This run uses the ASAP7 PDK with modified .lib files. The gates' delay, capacitance and power values were changed, so the results differ from those of the original ASAP7. The other PDK files (.lef, .gds, wire RC) are unchanged.

**src/rtl/fp_div_round_pack.sv**
```systemverilog
// Purpose : normalize, round-to-nearest-even, range-check and pack the Goldschmidt quotient into binary32.
// Latency : 2 cycles from input transfer to out_valid; throughput 1 per cycle.
// Backpres: each stage holds one entry and advances when the next is empty or draining; in_ready = !s1_valid || s1_advance.
//
// Ports:
//   clk, rst (async active-low)
//   in_valid/in_ready        upstream handshake
//   in_sign, in_exp, in_quot, in_sticky   raw quotient from the divider
//   in_nan, in_inf, in_zero  special-case classification (nan > inf > zero)
//   in_invalid, in_divzero   exception flags passed straight through
//   out_valid/out_ready      downstream handshake
//   out_result               packed binary32
//   out_flags                {invalid, divzero, overflow, underflow, inexact}
module fp_div_round_pack #(
    parameter int EXP_W  = 10,
    parameter int QUOT_W = 27
) (
    input  logic                    clk,
    input  logic                    rst,
    input  logic                    in_valid,
    output logic                    in_ready,
    input  logic                    in_sign,
    input  logic signed [EXP_W-1:0] in_exp,
    input  logic [QUOT_W-1:0]       in_quot,
    input  logic                    in_sticky,
    input  logic                    in_nan,
    input  logic                    in_inf,
    input  logic                    in_zero,
    input  logic                    in_invalid,
    input  logic                    in_divzero,
    output logic                    out_valid,
    input  logic                    out_ready,
    output logic [31:0]             out_result,
    output logic [4:0]              out_flags
);

    localparam int EW1 = EXP_W + 1;

    // One extra exponent bit so that e-1 and e+1 can never wrap.
    localparam logic signed [EXP_W:0] EXP_ZERO = '0;
    localparam logic signed [EXP_W:0] EXP_ONE  = EW1'(1);
    localparam logic signed [EXP_W:0] EXP_SAT  = EW1'(255);

    // ------------------------------------------------------------------
    // Handshake
    // ------------------------------------------------------------------
    logic s1_valid;
    logic s1_advance;
    logic in_fire;

    assign s1_advance = s1_valid && (!out_valid || out_ready);
    assign in_ready   = !s1_valid || s1_advance;
    assign in_fire    = in_valid && in_ready;

    // ------------------------------------------------------------------
    // Stage 1: normalize to a 1.xxx mantissa and make the round decision
    // ------------------------------------------------------------------
    logic signed [EXP_W:0] ext_exp;
    logic signed [EXP_W:0] n_exp;
    logic [22:0]           n_frac;     // hidden bit is implicit (always 1 for a normal result)
    logic                  n_lsb;
    logic                  n_guard;
    logic                  n_stk;
    logic                  n_malformed;
    logic                  n_inc;
    logic                  n_inexact;

    assign ext_exp = {in_exp[EXP_W-1], in_exp};

    always_comb begin
        n_exp       = ext_exp;
        n_frac      = '0;
        n_lsb       = 1'b0;
        n_guard     = 1'b0;
        n_stk       = 1'b0;
        n_malformed = 1'b0;
        if (in_quot[QUOT_W-1]) begin
            // quotient in [1,2): take 24 bits starting at the 2^0 position
            n_frac  = in_quot[QUOT_W-2 -: 23];
            n_lsb   = in_quot[QUOT_W-24];
            n_guard = in_quot[QUOT_W-25];
            n_stk   = (|in_quot[QUOT_W-26:0]) | in_sticky;
        end else if (in_quot[QUOT_W-2]) begin
            // quotient in [0.5,1): shift left by one, one less exponent
            n_frac  = in_quot[QUOT_W-3 -: 23];
            n_lsb   = in_quot[QUOT_W-25];
            n_guard = in_quot[QUOT_W-26];
            n_stk   = (|in_quot[QUOT_W-27:0]) | in_sticky;
            n_exp   = ext_exp - EXP_ONE;
        end else begin
            // Divider never produces a quotient below 0.5; treat as zero.
            n_malformed = 1'b1;
        end
    end

    assign n_inc     = n_guard & (n_stk | n_lsb);
    assign n_inexact = n_guard | n_stk;

    logic                  s1_sign;
    logic signed [EXP_W:0] s1_exp;
    logic [22:0]           s1_frac;
    logic                  s1_inc;
    logic                  s1_inexact;
    logic                  s1_nan;
    logic                  s1_inf;
    logic                  s1_zero;
    logic                  s1_invalid;
    logic                  s1_divzero;

    always_ff @(posedge clk or negedge rst) begin
        if (!rst) begin
            s1_valid   <= 1'b0;
            s1_sign    <= 1'b0;
            s1_exp     <= '0;
            s1_frac    <= '0;
            s1_inc     <= 1'b0;
            s1_inexact <= 1'b0;
            s1_nan     <= 1'b0;
            s1_inf     <= 1'b0;
            s1_zero    <= 1'b0;
            s1_invalid <= 1'b0;
            s1_divzero <= 1'b0;
        end else if (in_fire) begin
            s1_valid   <= 1'b1;
            s1_sign    <= in_sign;
            s1_exp     <= n_exp;
            s1_frac    <= n_frac;
            s1_inc     <= n_inc;
            s1_inexact <= n_inexact;
            s1_nan     <= in_nan;
            s1_inf     <= in_inf;
            s1_zero    <= in_zero | n_malformed;
            s1_invalid <= in_invalid;
            s1_divzero <= in_divzero;
        end else if (s1_advance) begin
            s1_valid   <= 1'b0;
        end
    end

    // ------------------------------------------------------------------
    // Stage 2: apply the increment, range-check and pack
    // ------------------------------------------------------------------
    logic [22:0]           r_frac;
    logic                  r_carry;
    logic signed [EXP_W:0] r_exp;
    logic                  uflow;
    logic [31:0]           p_result;
    logic                  p_ovf;
    logic                  p_unf;
    logic                  p_inx;

    // Carry out of the fraction means the 1.111..1 mantissa rolled to 2.0;
    // the fraction bits are then all zero and the exponent bumps by one.
    assign {r_carry, r_frac} = 24'({1'b0, s1_frac}) + 24'(s1_inc);
    assign r_exp             = s1_exp + $signed({{EXP_W{1'b0}}, r_carry});
    assign uflow             = (s1_exp <= EXP_ZERO);

    always_comb begin
        p_result = {s1_sign, s1_exp[7:0] + {7'b0, r_carry}, r_frac};
        p_ovf    = 1'b0;
        p_unf    = 1'b0;
        p_inx    = s1_inexact;
        if (s1_nan) begin
            p_result = 32'h7FC0_0000;
            p_inx    = 1'b0;
        end else if (s1_inf) begin
            p_result = {s1_sign, 8'hFF, 23'h0};
            p_inx    = 1'b0;
        end else if (s1_zero) begin
            p_result = {s1_sign, 31'h0};
            p_inx    = 1'b0;
        end else if (uflow) begin
            // Flush-to-zero; decided on the pre-round exponent.
            p_result = {s1_sign, 31'h0};
            p_unf    = 1'b1;
            p_inx    = 1'b1;
        end else if (r_exp >= EXP_SAT) begin
            p_result = {s1_sign, 8'hFF, 23'h0};
            p_ovf    = 1'b1;
            p_inx    = 1'b1;
        end else begin
            p_result = {s1_sign, r_exp[7:0], r_frac};
        end
    end

    always_ff @(posedge clk or negedge rst) begin
        if (!rst) begin
            out_valid  <= 1'b0;
            out_result <= '0;
            out_flags  <= '0;
        end else if (s1_advance) begin
            out_valid  <= 1'b1;
            out_result <= p_result;
            out_flags  <= {s1_invalid, s1_divzero, p_ovf, p_unf, p_inx};
        end else if (out_ready) begin
            out_valid  <= 1'b0;
        end
    end

endmodule
```
**config.mk**
```make
export PLATFORM = asap7
export DESIGN_NAME = fp_div_round_pack
export DESIGN_NICKNAME = d
export VERILOG_FILES = /design/src/rtl/fp_div_round_pack.sv
export SDC_FILE = /design/constraint.sdc
export NUM_CORES = 1
export LEC_CHECK = 0
export ABC_AREA = 1
export BC_NLDM_LIB_FILES = /design/modified/asap7sc7p5t_AO_RVT_FF_nldm_211120.lib /design/modified/asap7sc7p5t_INVBUF_RVT_FF_nldm_220122.lib /design/modified/asap7sc7p5t_OA_RVT_FF_nldm_211120.lib /design/modified/asap7sc7p5t_SIMPLE_RVT_FF_nldm_211120.lib /design/modified/asap7sc7p5t_SEQ_RVT_FF_nldm_220123.lib
export BUFFER_PORTS_ARGS = -buffer_cell BUFx2_ASAP7_75t_R
export CAP_MARGIN = 25
export CORE_MARGIN = 2
export CORE_UTILIZATION = 35
export CORNER = BC
export CTS_CLUSTER_DIAMETER = 15
export DETAILED_ROUTE_END_ITERATION = 8
export GPL_TIMING_DRIVEN = 1
export PLACE_DENSITY = 0.66
export SLEW_MARGIN = 20
export SYNTH_ARGS = -nofsm -noshare
export SYNTH_HDL_FRONTEND = slang
export SYNTH_SLANG_ARGS = --single-unit
```
**constraint.sdc**
```tcl
# times in ps, capacitances in fF
create_clock -name clk -period 315 [get_ports clk]
set_input_delay 94.5 -clock clk [delete_from_list [all_inputs] [get_ports clk]]
set_output_delay 94.5 -clock clk [all_outputs]
set_load 5 [all_outputs]
```
**asap7_excerpts/config.mk**
```make
# From asap7/config.mk (excerpt)
# A value set with ?= is a default, which the design's own settings replace.
export DONT_USE_CELLS          = *x1p*_ASAP7* *xp*_ASAP7*
export DONT_USE_CELLS          += SDF* ICG*
export IO_PLACER_H             ?= M4
export IO_PLACER_V             ?= M5
export MIN_ROUTING_LAYER       ?= M2
export MIN_CLK_ROUTING_LAYER   ?= M4
export MAX_ROUTING_LAYER       ?= M7
```
**asap7_excerpts/tech.lef**
```lef
# From asap7/lef/asap7_tech_1x_201209.lef (excerpt)
LAYER M2
  TYPE ROUTING ;
  DIRECTION HORIZONTAL ;
  WIDTH 0.018 ;
  PITCH 0.045 0.036 ;
END M2
LAYER M3
  TYPE ROUTING ;
  DIRECTION VERTICAL ;
  PITCH 0.036 ;
  WIDTH 0.018 ;
END M3
LAYER M4
  TYPE ROUTING ;
  DIRECTION HORIZONTAL ;
  PITCH 0.048 ;
  WIDTH 0.024 ;
END M4
LAYER M5
  TYPE ROUTING ;
  DIRECTION VERTICAL ;
  PITCH 0.048 ;
  WIDTH 0.024 ;
END M5
LAYER M6
  TYPE ROUTING ;
  DIRECTION HORIZONTAL ;
  PITCH 0.064 ;
  WIDTH 0.032 ;
END M6
LAYER M7
  TYPE ROUTING ;
  DIRECTION VERTICAL ;
  PITCH 0.064 ;
  WIDTH 0.032 ;
  TYPE ROUTING ;
  DIRECTION VERTICAL ;
END M7
# From asap7/lef/asap7sc7p5t_28_R_1x_220121a.lef (excerpt)
SITE asap7sc7p5t
  CLASS CORE ;
  SIZE 0.054 BY 0.270 ;
END asap7sc7p5t
```
**asap7_excerpts/setRC.tcl**
```tcl
# From asap7/setRC.tcl (excerpt)
# kohm/um and fF/um, for estimates until the routed wires are extracted.
set_layer_rc -layer M2 -resistance 4.62311E-02 -capacitance 1.84542E-01
set_layer_rc -layer M3 -resistance 3.63251E-02 -capacitance 1.53955E-01
set_layer_rc -layer M4 -resistance 2.03083E-02 -capacitance 1.89434E-01
set_layer_rc -layer M5 -resistance 1.93005E-02 -capacitance 1.71593E-01
set_layer_rc -layer M6 -resistance 1.18619E-02 -capacitance 1.76146E-01
set_layer_rc -layer M7 -resistance 1.25311E-02 -capacitance 1.47030E-01
set_wire_rc -signal -resistance 3.23151E-02 -capacitance 1.73323E-01
set_wire_rc -clock -resistance 5.13971E-02 -capacitance 1.44549E-01
```
**asap7_excerpts/modified/cells.lib**
```liberty
/* Modified .lib (not the original ASAP7 values) */
/* An excerpt, not the whole library; the values are the modified ones that the flow read. It holds,
   for a selection of cell families, the type with the most instances after synthesis of run 1. Some
   cells of the worst setup path after layout of run 1 are included. Delay tables are given for some
   arcs of that path, cut to the rows and columns near its slews and loads. The other tables are
   samples, cut to their first index points. Units and nominal conditions, the same in each file,
   are given once. Other cells, attributes and tables are omitted. */
/* /design/modified/asap7sc7p5t_AO_RVT_FF_nldm_211120.lib (modified) */
library (asap7sc7p5t_AO_RVT_FF_nldm_211120) {
  delay_model : table_lookup;
  capacitive_load_unit (1,ff);
  leakage_power_unit : "1pW";
  time_unit : "1ps";
  voltage_unit : "1V";
  nom_voltage : 0.77;
  lu_table_template (delay_template_7x7_x1) {
    variable_1 : input_net_transition;
    variable_2 : total_output_net_capacitance;
  }
  power_lut_template (power_template_7x7_x1) {
    variable_1 : input_transition_time;
    variable_2 : total_output_net_capacitance;
  }
  cell (AO21x1_ASAP7_75t_R) {
    area : 0.08748;
    leakage_power () {
      value : 156.649;
    }
    pin (Y) {
      direction : output;
      function : "(A1 * A2) + (B)";
      max_capacitance : 46.08;
      timing () {
        related_pin : "A1";
        timing_sense : positive_unate;
        timing_type : combinational;
        cell_rise (delay_template_7x7_x1) {
          index_1 ("5, 10, 20");
          index_2 ("0.72, 1.44");
          values ( \
            "10.5827, 12.535", \
            "11.3363, 13.2917", \
            "12.5839, 14.5751" \
          );
        }
      }
      internal_power () {
        related_pin : "B";
        when : "(!A1 * !A2)";
        rise_power (power_template_7x7_x1) {
          index_1 ("5, 10");
          index_2 ("0.72, 1.44");
          values ( \
            "0.114598, 0.119989", \
            "0.109095, 0.113532" \
          );
        }
      }
    }
    pin (A1) {
      direction : input;
      capacitance : 0.75641;
      rise_capacitance : 0.75641;
      fall_capacitance : 0.746148;
    }
    pin (A2) {
      direction : input;
      capacitance : 0.773691;
      rise_capacitance : 0.773691;
      fall_capacitance : 0.773481;
    }
    pin (B) {
      direction : input;
      capacitance : 0.774045;
      rise_capacitance : 0.764718;
      fall_capacitance : 0.774045;
    }
  }
}
/* /design/modified/asap7sc7p5t_INVBUF_RVT_FF_nldm_220122.lib (modified) */
library (asap7sc7p5t_INVBUF_RVT_FF_nldm_211120) {
  lu_table_template (delay_template_7x7_x1) {
    variable_1 : input_net_transition;
    variable_2 : total_output_net_capacitance;
  }
  cell (BUFx2_ASAP7_75t_R) {
    area : 0.0729;
    leakage_power () {
      value : 108.723;
    }
    pin (Y) {
      direction : output;
      function : "A";
      max_capacitance : 92.16;
      timing () {
        related_pin : "A";
        timing_sense : positive_unate;
        timing_type : combinational;
        cell_fall (delay_template_7x7_x1) {
          index_1 ("5, 10, 20, 40");
          index_2 ("1.44, 2.88, 5.76, 11.52");
          values ( \
            "13.663, 15.9176, 19.8094, 26.8903", \
            "15.3337, 17.59, 21.4519, 28.5306", \
            "18.5218, 20.787, 24.6517, 31.6873", \
            "23.3714, 25.7686, 29.765, 36.8931" \
          );
        }
      }
    }
    pin (A) {
      direction : input;
      capacitance : 0.657828;
      rise_capacitance : 0.657828;
      fall_capacitance : 0.657445;
    }
  }
  cell (INVx1_ASAP7_75t_R) {
    area : 0.04374;
    leakage_power () {
      value : 37.5086;
    }
    pin (Y) {
      direction : output;
      function : "!A";
      max_capacitance : 46.08;
      timing () {
        related_pin : "A";
        timing_sense : negative_unate;
        timing_type : combinational;
        cell_rise (delay_template_7x7_x1) {
          index_1 ("5, 10");
          index_2 ("1.44, 2.88");
          values ( \
            "8.52665, 13.1263", \
            "10.5269, 15.1058" \
          );
        }
        cell_fall (delay_template_7x7_x1) {
          index_1 ("5, 10, 20");
          index_2 ("1.44, 2.88, 5.76, 11.52");
          values ( \
            "7.65455, 11.6752, 19.679, 35.6461", \
            "9.52405, 13.6436, 21.5695, 37.5068", \
            "12.1922, 17.2307, 25.499, 41.3225" \
          );
        }
      }
    }
    pin (A) {
      direction : input;
      capacitance : 0.799948;
      rise_capacitance : 0.799903;
      fall_capacitance : 0.799948;
    }
  }
}
/* /design/modified/asap7sc7p5t_OA_RVT_FF_nldm_211120.lib (modified) */
library (asap7sc7p5t_OA_RVT_FF_nldm_211120) {
  lu_table_template (delay_template_7x7_x1) {
    variable_1 : input_net_transition;
    variable_2 : total_output_net_capacitance;
  }
  cell (OAI21x1_ASAP7_75t_R) {
    area : 0.11664;
    leakage_power () {
      value : 102.564;
    }
    pin (Y) {
      direction : output;
      function : "(!A1 * !A2) + (!B)";
      max_capacitance : 46.08;
      timing () {
        related_pin : "A1";
        timing_sense : negative_unate;
        timing_type : combinational;
        cell_rise (delay_template_7x7_x1) {
          index_1 ("5, 10, 20");
          index_2 ("0.72, 1.44");
          values ( \
            "7.6241, 9.54004", \
            "9.12952, 11.0154", \
            "11.6419, 13.9745" \
          );
        }
      }
    }
    pin (A1) {
      direction : input;
      capacitance : 1.63576;
      rise_capacitance : 1.63576;
      fall_capacitance : 1.61689;
    }
    pin (A2) {
      direction : input;
      capacitance : 1.42417;
      rise_capacitance : 1.42245;
      fall_capacitance : 1.42417;
    }
    pin (B) {
      direction : input;
      capacitance : 1.82013;
      rise_capacitance : 1.81932;
      fall_capacitance : 1.82013;
    }
  }
}
/* /design/modified/asap7sc7p5t_SIMPLE_RVT_FF_nldm_211120.lib (modified) */
library (asap7sc7p5t_SIMPLE_RVT_FF_nldm_250407) {
  lu_table_template (delay_template_7x7) {
    variable_1 : input_net_transition;
    variable_2 : total_output_net_capacitance;
  }
  power_lut_template (power_template_7x7) {
    variable_1 : input_transition_time;
    variable_2 : total_output_net_capacitance;
  }
  cell (AND2x2_ASAP7_75t_R) {
    area : 0.08748;
    cell_leakage_power : 123.376;
    leakage_power () {
      value : 123.376;
    }
    pin (Y) {
      direction : output;
      function : "(A * B)";
      max_capacitance : 92.16;
    }
    pin (A) {
      direction : input;
      capacitance : 0.52594;
      rise_capacitance : 0.52594;
      fall_capacitance : 0.515439;
    }
    pin (B) {
      direction : input;
      capacitance : 0.53662;
      rise_capacitance : 0.535809;
      fall_capacitance : 0.53662;
    }
  }
  cell (AND3x1_ASAP7_75t_R) {
    area : 0.08748;
    pin (Y) {
      direction : output;
      function : "(A * B * C)";
      max_capacitance : 46.08;
      timing () {
        related_pin : "C";
        timing_sense : positive_unate;
        timing_type : combinational;
        cell_rise (delay_template_7x7) {
          index_1 ("10, 20");
          index_2 ("0.72, 1.44");
          values ( \
            "13.8871, 15.9154", \
            "14.822, 16.857" \
          );
        }
      }
    }
    pin (A) {
      direction : input;
      capacitance : 0.607589;
      rise_capacitance : 0.606752;
      fall_capacitance : 0.607589;
    }
    pin (B) {
      direction : input;
      capacitance : 0.569576;
      rise_capacitance : 0.569576;
      fall_capacitance : 0.559187;
    }
    pin (C) {
      direction : input;
      capacitance : 0.600238;
      rise_capacitance : 0.600238;
      fall_capacitance : 0.589135;
    }
  }
  cell (NAND2x1_ASAP7_75t_R) {
    area : 0.08748;
    cell_leakage_power : 138.743;
    leakage_power () {
      value : 138.743;
    }
    pin (Y) {
      direction : output;
      function : "(!A) + (!B)";
      max_capacitance : 46.08;
      timing () {
        related_pin : "A";
        timing_sense : negative_unate;
        timing_type : combinational;
        cell_rise (delay_template_7x7) {
          index_1 ("5, 10");
          index_2 ("0.72, 1.44, 2.88");
          values ( \
            "6.82435, 8.58634, 12.0114", \
            "8.2667, 10.0392, 13.4876" \
          );
        }
      }
    }
    pin (A) {
      direction : input;
      capacitance : 1.11135;
      rise_capacitance : 1.11135;
      fall_capacitance : 1.07667;
    }
    pin (B) {
      direction : input;
      capacitance : 1.11297;
      rise_capacitance : 1.11131;
      fall_capacitance : 1.11297;
    }
  }
  cell (NOR2x1_ASAP7_75t_R) {
    area : 0.08748;
    cell_leakage_power : 75.2316;
    leakage_power () {
      value : 75.2316;
    }
    pin (Y) {
      direction : output;
      function : "(!A * !B)";
      max_capacitance : 46.08;
      timing () {
        related_pin : "A";
        timing_sense : negative_unate;
        timing_type : combinational;
        cell_rise (delay_template_7x7) {
          index_1 ("5, 10");
          index_2 ("0.72, 1.44, 2.88");
          values ( \
            "5.90341, 7.54702, 10.7617", \
            "6.96379, 8.65986, 11.8906" \
          );
        }
      }
      internal_power () {
        related_pin : "B";
        rise_power (power_template_7x7) {
          index_1 ("5, 10, 20");
          index_2 ("0.72, 1.44");
          values ( \
            "0.909132, 0.930142", \
            "0.885773, 0.903196", \
            "0.881645, 0.890485" \
          );
        }
      }
    }
    pin (A) {
      direction : input;
      capacitance : 1.13302;
      rise_capacitance : 1.09486;
      fall_capacitance : 1.13302;
    }
    pin (B) {
      direction : input;
      capacitance : 1.14836;
      rise_capacitance : 1.14836;
      fall_capacitance : 1.14632;
    }
  }
  cell (OR4x1_ASAP7_75t_R) {
    area : 0.10206;
    cell_leakage_power : 122.239;
    leakage_power () {
      value : 122.239;
    }
    pin (Y) {
      direction : output;
      function : "(A) + (B) + (C) + (D)";
      max_capacitance : 46.08;
      timing () {
        related_pin : "A";
        timing_sense : positive_unate;
        timing_type : combinational;
        cell_rise (delay_template_7x7) {
          index_1 ("5, 10");
          index_2 ("0.72, 1.44");
          values ( \
            "9.36426, 11.2977", \
            "10.7023, 12.638" \
          );
        }
      }
    }
    pin (A) {
      direction : input;
      capacitance : 0.84744;
      rise_capacitance : 0.84744;
      fall_capacitance : 0.84544;
    }
    pin (B) {
      direction : input;
      capacitance : 0.791602;
      rise_capacitance : 0.776766;
      fall_capacitance : 0.791602;
    }
    pin (C) {
      direction : input;
      capacitance : 0.789911;
      rise_capacitance : 0.773569;
      fall_capacitance : 0.789911;
    }
    pin (D) {
      direction : input;
      capacitance : 0.813271;
      rise_capacitance : 0.795504;
      fall_capacitance : 0.813271;
    }
  }
  cell (TIEHIx1_ASAP7_75t_R) {
    area : 0.04374;
    cell_leakage_power : 1.80753;
    leakage_power () {
      value : 1.80753;
    }
    pin (H) {
      direction : output;
      function : "1";
    }
  }
  cell (XOR2x2_ASAP7_75t_R) {
    area : 0.16038;
    cell_leakage_power : 279.164;
    leakage_power () {
      value : 279.164;
    }
    pin (Y) {
      direction : output;
      function : "(A * !B) + (!A * B)";
      max_capacitance : 92.16;
      timing () {
        related_pin : "A";
        timing_sense : non_unate;
        timing_type : combinational;
        cell_rise (delay_template_7x7) {
          index_1 ("5, 10");
          index_2 ("1.44, 2.88, 5.76");
          values ( \
            "19.0114, 21.1391, 24.7611", \
            "20.2191, 22.3502, 25.9714" \
          );
        }
      }
    }
    pin (A) {
      direction : input;
      capacitance : 1.2647;
      rise_capacitance : 1.16677;
      fall_capacitance : 1.2647;
    }
    pin (B) {
      direction : input;
      capacitance : 1.37381;
      rise_capacitance : 1.37381;
      fall_capacitance : 1.3655;
    }
  }
}
/* /design/modified/asap7sc7p5t_SEQ_RVT_FF_nldm_220123.lib (modified) */
library (asap7sc7p5t_SEQ_RVT_FF_nldm_220123) {
  lu_table_template (delay_template_7x7) {
    variable_1 : input_net_transition;
    variable_2 : total_output_net_capacitance;
  }
  power_lut_template (passive_power_template_7x1) {
    variable_1 : input_transition_time;
  }
  cell (DFFASRHQNx1_ASAP7_75t_R) {
    area : 0.37908;
    leakage_power () {
      value : 228.805;
    }
    pin (QN) {
      direction : output;
      function : "IQN";
      max_capacitance : 46.08;
      timing () {
        related_pin : "CLK";
        timing_sense : non_unate;
        timing_type : rising_edge;
        cell_rise (delay_template_7x7) {
          index_1 ("5, 10, 20");
          index_2 ("0.72, 1.44, 2.88");
          values ( \
            "30.294, 33.1902, 37.9704", \
            "31.5364, 34.4408, 39.2234", \
            "33.7568, 36.6615, 41.4437" \
          );
        }
      }
    }
    pin (CLK) {
      direction : input;
      capacitance : 0.603782;
      rise_capacitance : 0.603782;
      fall_capacitance : 0.60355;
      internal_power () {
        when : "(!D * !RESETN * !SETN * !QN)";
        rise_power (passive_power_template_7x1) {
          index_1 ("5, 10, 20");
          values ( \
            "0.411435, 0.405482, 0.399716" \
          );
        }
      }
    }
    pin (D) {
      direction : input;
      capacitance : 0.748115;
      rise_capacitance : 0.748115;
      fall_capacitance : 0.744613;
    }
    pin (RESETN) {
      direction : input;
      capacitance : 0.963491;
      rise_capacitance : 0.963491;
      fall_capacitance : 0.960364;
    }
    pin (SETN) {
      direction : input;
      capacitance : 1.39735;
      rise_capacitance : 1.39453;
      fall_capacitance : 1.39735;
    }
    ff (IQN,IQNN) {
      clear : "!SETN";
      clocked_on : "CLK";
      next_state : "!D";
      preset : "!RESETN";
    }
  }
}
```
The following results are with the modified .lib, not the original.
== Cells and area after synthesis of run 1, for the excerpt's cell types ==
{| class="wikitable"
|+ Cells by type
! cell type !! number !! area of all instances (µm²)
|-
| INVx1 || 84 || 3.674
|-
| DFFASRHQNx1 || 81 || 30.705
|-
| NOR2x1 || 61 || 5.336
|-
| AO21x1 || 54 || 4.724
|-
| AND2x2 || 44 || 3.849
|-
| XOR2x2 || 22 || 3.528
|-
| AND3x1 || 22 || 1.925
|-
| BUFx2 || 18 || 1.312
|-
| NAND2x1 || 16 || 1.400
|-
| OAI21x1 || 12 || 1.400
|-
| OR4x1 || 1 || 0.102
|-
| TIEHIx1 || 1 || 0.044
|-
| types not in the excerpt (23) || 118 || 14.653
|-
| all cells || 534 || 72.652
|}

== Worst setup path after layout of run 1, arc by arc ==
Loads are pin plus wire capacitance. Wire resistance can move a delay away from a plain table lookup.

* Path kind: input to output
* Arrival at the input port: 94.5 ps

{| class="wikitable"
|+ Arcs
! cell type !! arc !! edge in and out !! wire delay to the input (ps) !! slew at the input (ps) !! load capacitance (fF) !! arc delay (ps) !! arrival at the output (ps)
|-
| BUFx2 || A to Y || fall to fall || 0.1 || 0.2 || 0.83 || 11.1 || 105.6
|-
| INVx1 || A to Y || fall to rise || 0.1 || 5.5 || 2.32 || 11.5 || 117.2
|-
| AND3x1 || C to Y || rise to rise || 0.2 || 19.1 || 0.83 || 15.0 || 132.4
|-
| INVx1 || A to Y || rise to fall || 0.0 || 7.7 || 4.33 || 16.5 || 148.9
|-
| BUFx2 || A to Y || fall to fall || 0.2 || 29.0 || 5.22 || 25.8 || 174.9
|}

* Arrival: 175.6 ps
* Required time: 220.5 ps
* Setup slack: 44.9 ps

The following results are with the modified .lib, not the original.
==> results.txt, run 1 <==
- Crit Path Max Fanout: 6
- Critical path start-end classification: input port to primary output
- Element type at the critical path start: input port
- The final layout contains 747 nets.
- Most numerous cell in the Yosys netlist: INVx1
* Measured slew at the worst slew-check pin: 112 ps
* Post-synth top cells: INVx1 (84), DFFASRHQNx1 (81), NOR2x1 (61)
* Number of buffer cells added on primary ports: 86
- After clock tree synthesis, the setup repair step added 0 buffers.
- Total number of placement rows: 52
- In the synthesized netlist, the number of instances is 534.
* Wire length of the first global-routing pass: 2300 um
- Time the worst path needs with I/O delays and setup: 270 ps
- Post-route M2 wirelength: 619 um
* Overall die height: 18.4 um
- Register-to-register path setup slack: 65 ps
- The flow ran to the end, and the final reports show no timing, DRC or antenna violations.
- Average instance area after synthesis: 0.136 um2
- The number of max-slew violations in the final report came to 0.
- Headroom to the max-slew limit came out at 65.0%.
- Reg clk slew, reported paths: 22 ps
- Summed over all nets, wire length on M3 after detailed routing comes to 613 um.
- In the synthesized netlist the dominant register cell turns out to be DFFASRHQNx1.
- Clock tree from TritonCTS: done
* Count of synthesis-stage warnings from yosys: 1
- Power density over cell area: 13400 nW/um2
- Layout cell share with drive strength beyond 1: 32.8%
- Based on the critical path, the design can be clocked at up to 3.70 GHz.
* CTS Sinks: 81
- The critical path starts at out_ready.
- Post-Synthesis Cell Area: 72.7 um2
- M4 WL post-DR: 126 um
* H-tree levels: 3
* Cts bufs inserted: 9
- Leakage power of the design: 61.8 nW
- Yosys attributes the largest share of cell area to DFFASRHQNx1 (42%), NOR2x1 (7.3%), AO21x1 (6.5%).
* Arrival time at the worst endpoint: 176 ps
- Minimum setup slack in the final design: 44.9 ps
* Setup repair after global routing missed its margin: false
- Worst hold slack: 39.6 ps
* Hold violation total from the final report: 0
* Final critical-path share of the clock period: 85.7%
- Between clock sinks in the finished design, the worst skew comes to 5.11 ps.
* Number of detailed-routing iterations run before antenna repair: 4
- Via count of the routed design: 4811
- After detailed routing, the average wire length per cell comes to 1.76 um.
- Violation count after the first detailed-routing iteration: 143
- In this run the top signal layer used is M5.
* Die boundary width: 18.4 um
* DRC violations left: 0
- Clock latency on the worst-skew pair, taken at its later pin, is 53 ps.
- Post-cts hold buffer count: 0
- Highest ir drop seen on vdd: 2.80 mV
* Core ar.: 201 um2
- Post_cts resized: 0
- The clock passes through at most 2 buffers.
- In this run, synthesis produced a sequential element count of 81.
* Worst reg2reg startpoint: s1_inc
- Global routing used 5.20% of the available tracks across all layers.
* Data required time at the worst endpoint: 221 ps
- Setup TNS after final layout: 0 ps
* Fraction of synthesis flops using an asynchronous set or reset pin: 100%
- Area leader, netlist: DFFASRHQNx1
- Netlist cell types: 35
- Timing analysis after detailed placement gives a worst setup slack of 39.3 ps.
- After global routing the overflow that remains totals 0.
* R2R cell count: 11
* Worst setup path end: in_ready
- For this block, the routed nets add up to 1420 um of wire.
* Endpoint class of the critical path: primary output
* Antenna violation net count after detailed routing: 0
- The initial utilization of the core area, before any placement, comes to 36.2%.
- Die Area: 339 um2
- Worst R2R End: out_result[2]
- Total I/O pin count: 87
- Setup-violating endpoint count in the final report: 0
- The number of global-route vias before repair is 4580.
* Layout-stage area growth over the synthesis result: 18.7%
- CTS Root Cell: BUFx4
- Pin count of the biggest net entering global routing: 42
- Hpwl dp: 1170 um
- The synthesized design devotes to its leading area cell type 42.3% of total area.
- Antenna Diode Count: 0
* Path class of the lowest-slack min-delay path: register to register
- Across the run, the number of max-cap violations was 0.
* Via-to-Cell Ratio: 5.95
- Part of the Yosys area used for sequential elements: 42.3%
- RD Place Congestion: 0.535
==> layout by cell type (no fill, tap or decap), types with 20 or more instances in the layout <==
cell / count
BUFx2: 86
INVx1: 84
DFFASRHQNx1: 81
TIEHIx1: 81
NOR2x1: 61
AO21x1: 54
AND2x2: 44
AO22x1: 24
AND3x1: 22
XOR2x2: 22
AOI21x1: 21
AO21x2: 20
==> final cells by class <==
cell class | instances | area, um2
fill | 1085 | 115
multi-input combinational | 344 | 36.3
sequential | 81 | 30.7
timing repair buffer | 96 | 7.32
inverter | 86 | 3.81
tie | 81 | 3.54
tap | 104 | 3.03
clock buffer | 10 | 1.04
clock inverter | 6 | 0.510
==> flip-flops by register name (all words and copies together) (netlist names) <==
| name | count |
|---|---|
| s1_exp | 11 |
| out_valid | 1 |
| s1_zero | 1 |
| s1_frac | 23 |
| s1_divzero | 1 |
| s1_inexact | 1 |
| s1_inc | 1 |
| s1_valid | 1 |
| s1_inf | 1 |
| out_flags | 5 |
| s1_sign | 1 |
| s1_nan | 1 |
| out_result | 32 |
| s1_invalid | 1 |
==> critical path, cell delays in order <==
cell and delay (ps):
BUFx2 11, INVx1 11, AND3x1 15, INVx1 16
BUFx2 26
==> how the worst min path moves through the flow <==
stage,startpoint,end,depth (start not counted)
after floorplan,s1_exp[6],s1_exp[6],1
after global placement,out_result[30],out_result[30],2
after detailed placement,out_result[29],out_result[29],2
after CTS,out_result[29],out_result[29],2
after global routing,s1_exp[10],s1_exp[10],1
final,out_result[29],out_result[29],2
==> power breakdown <==
group	total [mW]	switching [mW]	internal [mW]
registers	0.507	0.0567	0.451
clock network	0.245	0.165	0.0800
logic	0.406	0.233	0.173
total	1.16	0.454	0.703
==> per-layer routing <==
layer  vias up  global-route usage, %
M7           -                      0
M6           0                      0
M5           0                   1.82
M4          54                   2.30
M3         205                   9.10
M2        2578                   12.5
M1        1974                      -
==> cells by family (layout without fill, tap and decap cells) <==
logic type / after synthesis / after routing / synth area share (%)
buffers and inverters: 108 / 198 / 7.69
XOR/XNOR: 25 / 25 / 5.52
other: 1 / 81 / 0.0602
flip-flops: 81 / 81 / 42.3
AND/OR/NAND/NOR: 172 / 172 / 22.9
AO/OA/AOI/OAI: 147 / 147 / 21.6
==> metrics by stage <==
stage,cells,cell area (um2),util [%],power (mW)
after floorplan,614,76.2,-,0.851
after global placement,792,84.7,42.2,0.926
after detailed placement,792,84.7,42.2,0.928
after CTS,808,86.3,42.9,1.17
after global routing,808,86.3,42.9,1.20
final,808,86.3,42.9,1.16
Power figures use the tool's default switching activity.
==> run 2, diff against run 1 <==
--- a/config.mk
+++ b/config.mk
@@ -5,17 +5,18 @@
 export SDC_FILE = /design/constraint.sdc
 export NUM_CORES = 1
 export LEC_CHECK = 0
-export ABC_AREA = 1
 export BC_NLDM_LIB_FILES = /design/modified/asap7sc7p5t_AO_RVT_FF_nldm_211120.lib /design/modified/asap7sc7p5t_INVBUF_RVT_FF_nldm_220122.lib /design/modified/asap7sc7p5t_OA_RVT_FF_nldm_211120.lib /design/modified/asap7sc7p5t_SIMPLE_RVT_FF_nldm_211120.lib /design/modified/asap7sc7p5t_SEQ_RVT_FF_nldm_220123.lib
 export BUFFER_PORTS_ARGS = -buffer_cell BUFx2_ASAP7_75t_R
 export CAP_MARGIN = 25
+export CELL_PAD_IN_SITES_DETAIL_PLACEMENT = 1
+export CELL_PAD_IN_SITES_GLOBAL_PLACEMENT = 2
 export CORE_MARGIN = 2
 export CORE_UTILIZATION = 35
 export CORNER = BC
 export CTS_CLUSTER_DIAMETER = 15
 export DETAILED_ROUTE_END_ITERATION = 8
 export GPL_TIMING_DRIVEN = 1
-export PLACE_DENSITY = 0.66
+export PLACE_DENSITY = 0.86
 export SLEW_MARGIN = 20
 export SYNTH_ARGS = -nofsm -noshare
 export SYNTH_HDL_FRONTEND = slang
The following results are with the modified .lib, not the original.
==> run 2 against run 1 <==
  * Final area down 8.4%
  * Global-route usage up 0.66 points
  * Total power down 6.2%
  * Sequential power up 3%
  * Largest cell class is now registers
==> results.txt, run 2 <==
- Number of detailed-routing iterations run before antenna repair: 4 (unchanged)
- The total of endpoints with negative setup slack in the final report is 0 (unchanged).
- The clock insertion delay at the later pin of the skew report is 51 ps (was 53 ps).
* Highest ir drop seen on vdd: 3.30 mV (was 2.80 mV)
* Nets: 647 (was 747)
- Initial cell density of the core: 35.8% (was 36.2%)
- Overall die height: 17.7 um (was 18.4 um)
* Cts bufs inserted: 9 (unchanged)
- The floorplan core area is 184 um2 (was 201 um2).
- The power share of the sequential group was 47.9% (was 43.8%).
- Total I/O pin count: 87 (unchanged)
* Path class of the lowest-slack min-delay path: register to register (unchanged)
- Antenna Diode Count: 0 (unchanged)
- Setup fix buffers added after clock tree synthesis: 0 (unchanged)
- Pin count of the biggest net entering global routing: 45 (was 42)
- The number of unique standard cell types used by synthesis is 31 (was 35).
* Post-synthesis sequential element count: 81 (unchanged)
- DRC violations left: 0 (unchanged)
* Start point of the worst hold path: s1_exp[10] (was out_result[29])
- The number of global-route vias before repair was 4579 (was 4580).
* R2R cell count: 7 (was 11)
- The post-route clock period utilization was 86.8% (was 85.7%).
- Total wirelength of the detailed-routed design: 1530 um (was 1420 um)
- The register ranked first by flip-flop count is out_result (unchanged).
* Violation count after the first detailed-routing iteration: 239 (was 143)
- Layout cell share with drive strength beyond 1: 31.6% (was 32.8%)
- The transition time of the tightest slew-check pin came to 119 ps (was 112 ps).
* Crit Path Max Fanout: 12 (was 6)
- Setup repair after global routing missed its margin: false (unchanged).
- Post-synth top cells: DFFASRHQNx1 (81), INVx1 (73), OA21x2 (34) (was INVx1 (84), DFFASRHQNx1 (81), NOR2x1 (61))
* Average instance area after synthesis: 0.151 um2 (was 0.136 um2)
* Area leader, netlist: DFFASRHQNx1 (unchanged)
- The switching component of the power was 417 uW (was 454 uW).
- Hold violation total from the final report: 0 (unchanged)
- Share of the synthesized area in the top cell type: 46.7% (was 42.3%)
- The global-route wire length before repair came to 2420 um (was 2300 um).
- Total GRT Usage: 5.86% (was 5.20%)
- Top FF cell, synth: DFFASRHQNx1 (unchanged)
- Most numerous cell in the Yosys netlist: DFFASRHQNx1 (was INVx1)
* Endpoint class of the critical path: register (was primary output)
* Reg clk slew, reported paths: 22 ps (about the same)
* Worst setup skew after layout: 4.10 ps (was 5.11 ps)
* Number of buffer cells added on primary ports: 86 (unchanged)
- Most frequent standard cell in the layout excluding fill and tap cells: BUFx2 (unchanged)
* H-tree levels: 3 (unchanged)
- The yosys synthesis warning count is 1 (unchanged).
- Data required time at the worst endpoint: 354 ps (was 221 ps)
* Biggest regs: out_result: 32 flops, s1_frac: 23 flops, s1_exp: 11 flops (unchanged)
- Highest-count cells in the layout ignoring fill and taps: BUFx2 (88), DFFASRHQNx1 (81), TIEHIx1 (81), INVx1 (73), OA21x2 (34) (was BUFx2 (86), INVx1 (84), DFFASRHQNx1 (81), TIEHIx1 (81), NOR2x1 (61)).
- The clock tree root driver cell is BUFx4 (unchanged).
- Register-to-register path setup slack: 42 ps (was 65 ps)
- Internal power: 669 uW (was 703 uW)
- Combinational share of power: 30.9% (was 35.0%)
* Endpoint, Worst Hold: s1_exp[10] (was out_result[29])
- Global route overflow: 0 (unchanged)
* Clock tree from TritonCTS: done (unchanged)
- The growth of design area from synthesis to finish is 20.1% (was 18.7%).
- Switching Fraction: 38.4% (was 39.2%)
- Max Cap Viol: 0 (unchanged)
- The sort of element at the start of the critical path is a register (was input port).
- The flip-flop count of the largest register after layout was 32 (unchanged).
- Run status: completed (unchanged).
* Worst R2R End: out_result[7] (was out_result[2])
- The sequential cell area fraction in the yosys report is 46.7% (was 42.3%).
- Die Area: 314 um2 (was 339 um2)
- Maximum buffer depth of the clock tree: 2 (unchanged)
- The count of cells along the worst hold path is 1 (was 2).
- Setup TNS after final layout: 0 ps (unchanged)
- The share of power burned in the clock network is 21.2% (was 21.1%).
- CTS Sinks: 81 (unchanged)
- The data arrival time at the worst-slack endpoint came to 312 ps (was 176 ps).
- The total via count after detailed routing was 4657 (was 4811).
- Critical path start-end classification: register to register (was input port to primary output)
* Power density over cell area: 13700 nW/um2 (was 13400 nW/um2)
- Post-route cell area: 79.0 um2 (was 86.3 um2)
- Fraction of synthesis flops using an asynchronous set or reset pin: 100% (unchanged)
- Final number of max-transition violations: 0 (unchanged)
- Die boundary width: 17.7 um (was 18.4 um)
- The worst-case headroom to the max-slew limit is 62.8% (was 65.0%).
- Via-to-Cell Ratio: 6.62 (was 5.95)
* Worst reg2reg startpoint: s1_frac[2] (was s1_inc)
- Peak Freq: 3.66 GHz (was 3.70 GHz)
- Top area cells in the synthesized netlist: DFFASRHQNx1 (47%), OA21x2 (5.3%), AO221x1 (5.1%) (was DFFASRHQNx1 (42%), NOR2x1 (7.3%), AO21x1 (6.5%))
- The detailed placer's ending HPWL is 1240 um (was 1170 um).
- The final critical-path required period came to 273 ps (was 270 ps).
* Leakage power of the design: 50.1 nW (was 61.8 nW)
* Total number of placement rows: 50 (was 52)
- RD Place Congestion: 0.569 (was 0.535)
- The cell count after synthesis came to 435 (was 534).
- The placed cell area was 77.6 um2 (was 84.7 um2).
* Antenna violation net count after detailed routing: 0 (unchanged)
- The final routed wire length divided by cell count was 2.17 um (was 1.76 um).
* Post-cts hold buffer count: 0 (unchanged)
- The summed instance area of the synthesized netlist was 65.8 um2 (was 72.7 um2).
- The count of instances resized after the clock tree is built is 0 (unchanged).
==> run 2: cell count changes after synthesis, sizes merged, moves of 23 or more <==
cell,delta
OA21,+25
OR3,+24
AO21,-58
AND2,-43
AO221,+23
NOR2,-61
==> run 2: how the worst max path moves through the flow <==
stage / start / endpoint / slack, ps / cells past startpoint
after floorplan: s1_frac[2] / out_result[10] / 31 / 10
after global placement: in_quot[25] / s1_exp[9] / 34 / 7
after detailed placement: in_quot[25] / s1_exp[9] / 32 / 7
after CTS: s1_frac[2] / out_result[20] / 43 / 7
after global routing: s1_frac[2] / out_result[7] / 37 / 7
final: s1_frac[2] / out_result[7] / 42 / 7
==> run 2: per-layer routing <==
| layer | wire length (um) | track usage (%) | vias up |
|---|---|---|---|
| M1 | - | - | 1767 |
| M4 | 105 | 1.87 | 74 |
| M6 | 0 | 0 | 0 |
| M3 | 732 | 11.5 | 228 |
| M5 | 82 | 2.35 | 0 |
| M2 | 606 | 12.9 | 2588 |
| M7 | 0 | 0 | - |
==> run 2: power by group through the flow <==
stage | sequential [mW] | clock [mW] | combinational (mW)
after CTS | 0.521 | 0.235 | 0.339
after floorplan | 0.520 | 0 | 0.275
final | 0.521 | 0.230 | 0.335
after detailed placement | 0.533 | 0 | 0.338
after global placement | 0.531 | 0 | 0.334
after global routing | 0.525 | 0.245 | 0.352
==> run 2: metrics by stage <==
step	power [mW]	util, %	hold WS (ps)	std cells	worst slack [ps]
final	1.09	43.0	34.4	704	41.5
after floorplan	0.794	-	32.5	515	31.5
after global placement	0.866	42.2	34.1	688	34.2
after global routing	1.12	43.0	35.3	704	37.1
after detailed placement	0.871	42.2	34.4	688	31.6
after CTS	1.10	43.0	34.4	704	42.6
==> run 2: critical path, stage by stage (launching register included) <==
cell	delay, ps
DFFASRHQNx1	47
OR5x1	37
OR4x2	32
OR4x1	34
OA31x2	28
AO21x1	32
BUFx6f	28
OAI22x1	14
==> run 2: final cells by class <==
cell class              count  area, um2
multi-input cells         255       29.6
inverters                  73       3.19
tie cells                  81       3.54
well taps                 100       2.92
repair buffers             98       7.61
fillers                  1167        105
clock inverters             5      0.379
flip-flops and latches     81       30.7
clock buffers              11       1.06
==> run 2: cells by family after synthesis <==
| logic type | share of synthesized area [%] |
|---|---|
| AO/OA/AOI/OAI | 26.6 |
| buffers and inverters | 8.25 |
| AND/OR/NAND/NOR | 12.5 |
| flip-flops | 46.7 |
| XOR/XNOR | 5.85 |
| other | 0.0665 |
==> run 3, diff against run 2 <==
--- a/config.mk
+++ b/config.mk
@@ -10,7 +10,6 @@
 export CAP_MARGIN = 25
 export CELL_PAD_IN_SITES_DETAIL_PLACEMENT = 1
 export CELL_PAD_IN_SITES_GLOBAL_PLACEMENT = 2
-export CORE_MARGIN = 2
 export CORE_UTILIZATION = 35
 export CORNER = BC
 export CTS_CLUSTER_DIAMETER = 15
The following results are with the modified .lib, not the original.
==> run 3 against run 2 <==
  * Non-clock buffer count is the same
  * Combinational power is essentially flat
  * Clock-buffer cell count is the same
  * Critical endpoint is now out_result[20]
  * Final area is essentially flat
  * Critical path type unchanged
  * Critical path depth is the same
  * Register-to-register slack is essentially flat
  * Fmax is essentially flat
  * Clock power is essentially flat
  * Largest cell class unchanged
  * Cell count is the same
==> results.txt, run 3 (synthesized netlist as in run 2, its figures left out) <==
- The post-CTS setup-driven buffer insertion count came to 0 (unchanged).
- Total number of placement rows: 50 (unchanged)
- Total GRT Usage: 7.24% (was 5.86%)
- The maximum level of the CTS H-tree is 3 (unchanged).
- The total of max-cap violations was 0 (unchanged).
- The category of the most critical setup path was register to register (unchanged).
- The floorplan die width was 15.7 um (was 17.7 um).
- The final weighted congestion in routability-driven placement is 0.548 (was 0.569).
- Number of detailed-routing iterations run before antenna repair: 4 (unchanged)
* Arrival time at the worst endpoint: 311 ps (was 312 ps)
- Final number of max-transition violations: 0 (unchanged)
- The number of remaining DRC errors is 0 (unchanged).
* Via count of the routed design: 4590 (was 4657)
- Highest-count cells in the layout ignoring fill and taps: BUFx2 (88), DFFASRHQNx1 (81), TIEHIx1 (81), INVx1 (73), OA21x2 (34) (unchanged)
* Crit Path Max Fanout: 12 (unchanged)
- Wire length of the first global-routing pass: 2310 um (was 2420 um)
- The total overflow reported by the global router was 0 (unchanged).
- Core occupancy in the finished layout: 42.8% (was 43.0%)
* Final critical-path share of the clock period: 86.9% (was 86.8%)
* Via count of the first global-routing pass: 4539 (was 4579)
- Layout-stage area growth over the synthesis result: 20.0% (was 20.1%)
- Time the worst path needs with I/O delays and setup: 274 ps (was 273 ps)
* Setup-violating endpoint count in the final report: 0 (unchanged)
* Setup repair after global routing missed its margin: false (unchanged)
- The flip-flop count of the largest register after layout came to 32 (unchanged).
* Post_cts resized: 0 (unchanged)
* Worst setup skew after layout: 3.64 ps (was 4.10 ps)
- Hold violation total from the final report: 0 (unchanged)
- Run status: completed (unchanged)
- Power density over cell area: 13800 nW/um2 (was 13700 nW/um2)
* Hpwl dp: 1130 um (was 1240 um)
- The fill cell instance count of the final layout came to 1141 (was 1167).
* Clock tree from TritonCTS: done (unchanged)
- Antenna violation net count after detailed routing: 0 (unchanged)
- The clock tree root driver cell was BUFx4 (unchanged).
- The most common cell after layout, fill and taps aside was BUFx2 (unchanged).
- Layout cell share with drive strength beyond 1: 31.6% (unchanged)
* Core ar.: 184 um2 (about the same)
- Maximum buffer depth of the clock tree: 2 (unchanged)
- The die outline area is 247 um2 (was 314 um2).
- Worst relative slew slack: 64.7% (was 62.8%)
- Element type at the critical path start: register (unchanged)
- The starting utilization of the core area came to 35.7% (was 35.8%).
- The clock insertion delay at the later pin of the skew report is 51 ps (about the same).
- CTS Sinks: 81 (unchanged)
- The final routed wire length divided by cell count was 2.02 um (was 2.17 um).
* Reg clk slew, reported paths: 21 ps (was 22 ps)
- The count of buffers from port buffering is 86 (unchanged).
- Path class of the lowest-slack min-delay path: register to register (unchanged)
* Largest Register: out_result (unchanged)
- Overall die height: 15.7 um (was 17.7 um)
- Total I/O pin count: 87 (unchanged)
- Cts bufs inserted: 9 (unchanged)
- Pin count of the biggest net entering global routing: 45 (unchanged)
- Measured slew at the worst slew-check pin: 113 ps (was 119 ps)
* Peak Freq: 3.65 GHz (was 3.66 GHz)
* Total wirelength of the detailed-routed design: 1420 um (was 1530 um)
- Data required time at the worst endpoint: 352 ps (was 354 ps)
- Total Power: 1.09 mW (about the same)
* Antenna Diode Count: 0 (unchanged)
- Endpoint class of the critical path: register (unchanged)
- Setup TNS after final layout: 0 ps (unchanged)
* Highest ir drop seen on vdd: 2.95 mV (was 3.30 mV)
* Post-cts hold buffer count: 0 (unchanged)
* Nets: 647 (unchanged)
* Leakage power of the design: 50.0 nW (was 50.1 nW)
- The number of DRC violations after detailed-routing iteration 0 was 93 (was 239).
- Biggest regs: out_result: 32 flops, s1_frac: 23 flops, s1_exp: 11 flops (unchanged)
- Via-to-Cell Ratio: 6.52 (was 6.62)
==> run 3: critical path, cell delays in order, from the launching register on <==
cell	delay, ps
DFFASRHQNx1	48
OR5x1	38
OR4x2	32
OR4x1	34
OA31x2	28
AO21x1	32
BUFx6f	29
OAI22x1	15
==> run 3: cell type report <==
type                            instances  area (um2)  area share (%)
Sequential cell                        81        30.7            38.9
Multi-Input combinational cell        255        29.6            37.5
Timing Repair Buffer                   98        7.55            9.57
Tie cell                               81        3.54            4.49
Inverter                               73        3.19            4.04
Tap cell                              100        2.92            3.69
Clock buffer                           11        1.06            1.35
Clock inverter                          5       0.379           0.480
==> run 3: routing by layer <==
metal	track usage, %	wire length, um	vias up
M7	0	0	-
M6	0	0	0
M5	2.08	55	0
M4	2.20	109	60
M3	14.5	696	230
M2	16.5	558	2533
M1	-	-	1767
==> run 3: worst paths after layout <==
check / endpoint / start / slack, ps / cells after the start
max in group asynchronous: s1_exp[2] / rst / 179 / 2
setup / recovery: out_result[20] / s1_frac[2] / 41 / 7
setup reg to reg: out_result[20] / s1_frac[2] / 41 / 7
hold / removal: out_result[14] / out_result[14] / 34 / 1
hold reg to reg: out_result[14] / out_result[14] / 34 / 1
min in group asynchronous: out_result[9] / rst / 61 / 1
==> run 3: power by group <==
group | switching [mW] | internal, mW
Combinational | 0.193 | 0.141
Clock | 0.157 | 0.0749
Sequential | 0.0682 | 0.453
Total | 0.417 | 0.669
==> run 3: per-stage QoR <==
| stage | hold WS, ps | std cells | instance area (um2) | setup WS (ps) |
|---|---|---|---|---|
| after floorplan | 32.5 | 515 | 69.3 | 31.5 |
| after global placement | 33.9 | 688 | 77.5 | 34.1 |
| after detailed placement | 34.5 | 688 | 77.5 | 31.0 |
| after CTS | 34.6 | 704 | 79.0 | 41.2 |
| after global routing | 36.0 | 704 | 79.0 | 35.0 |
| final | 34.3 | 704 | 79.0 | 41.4 |
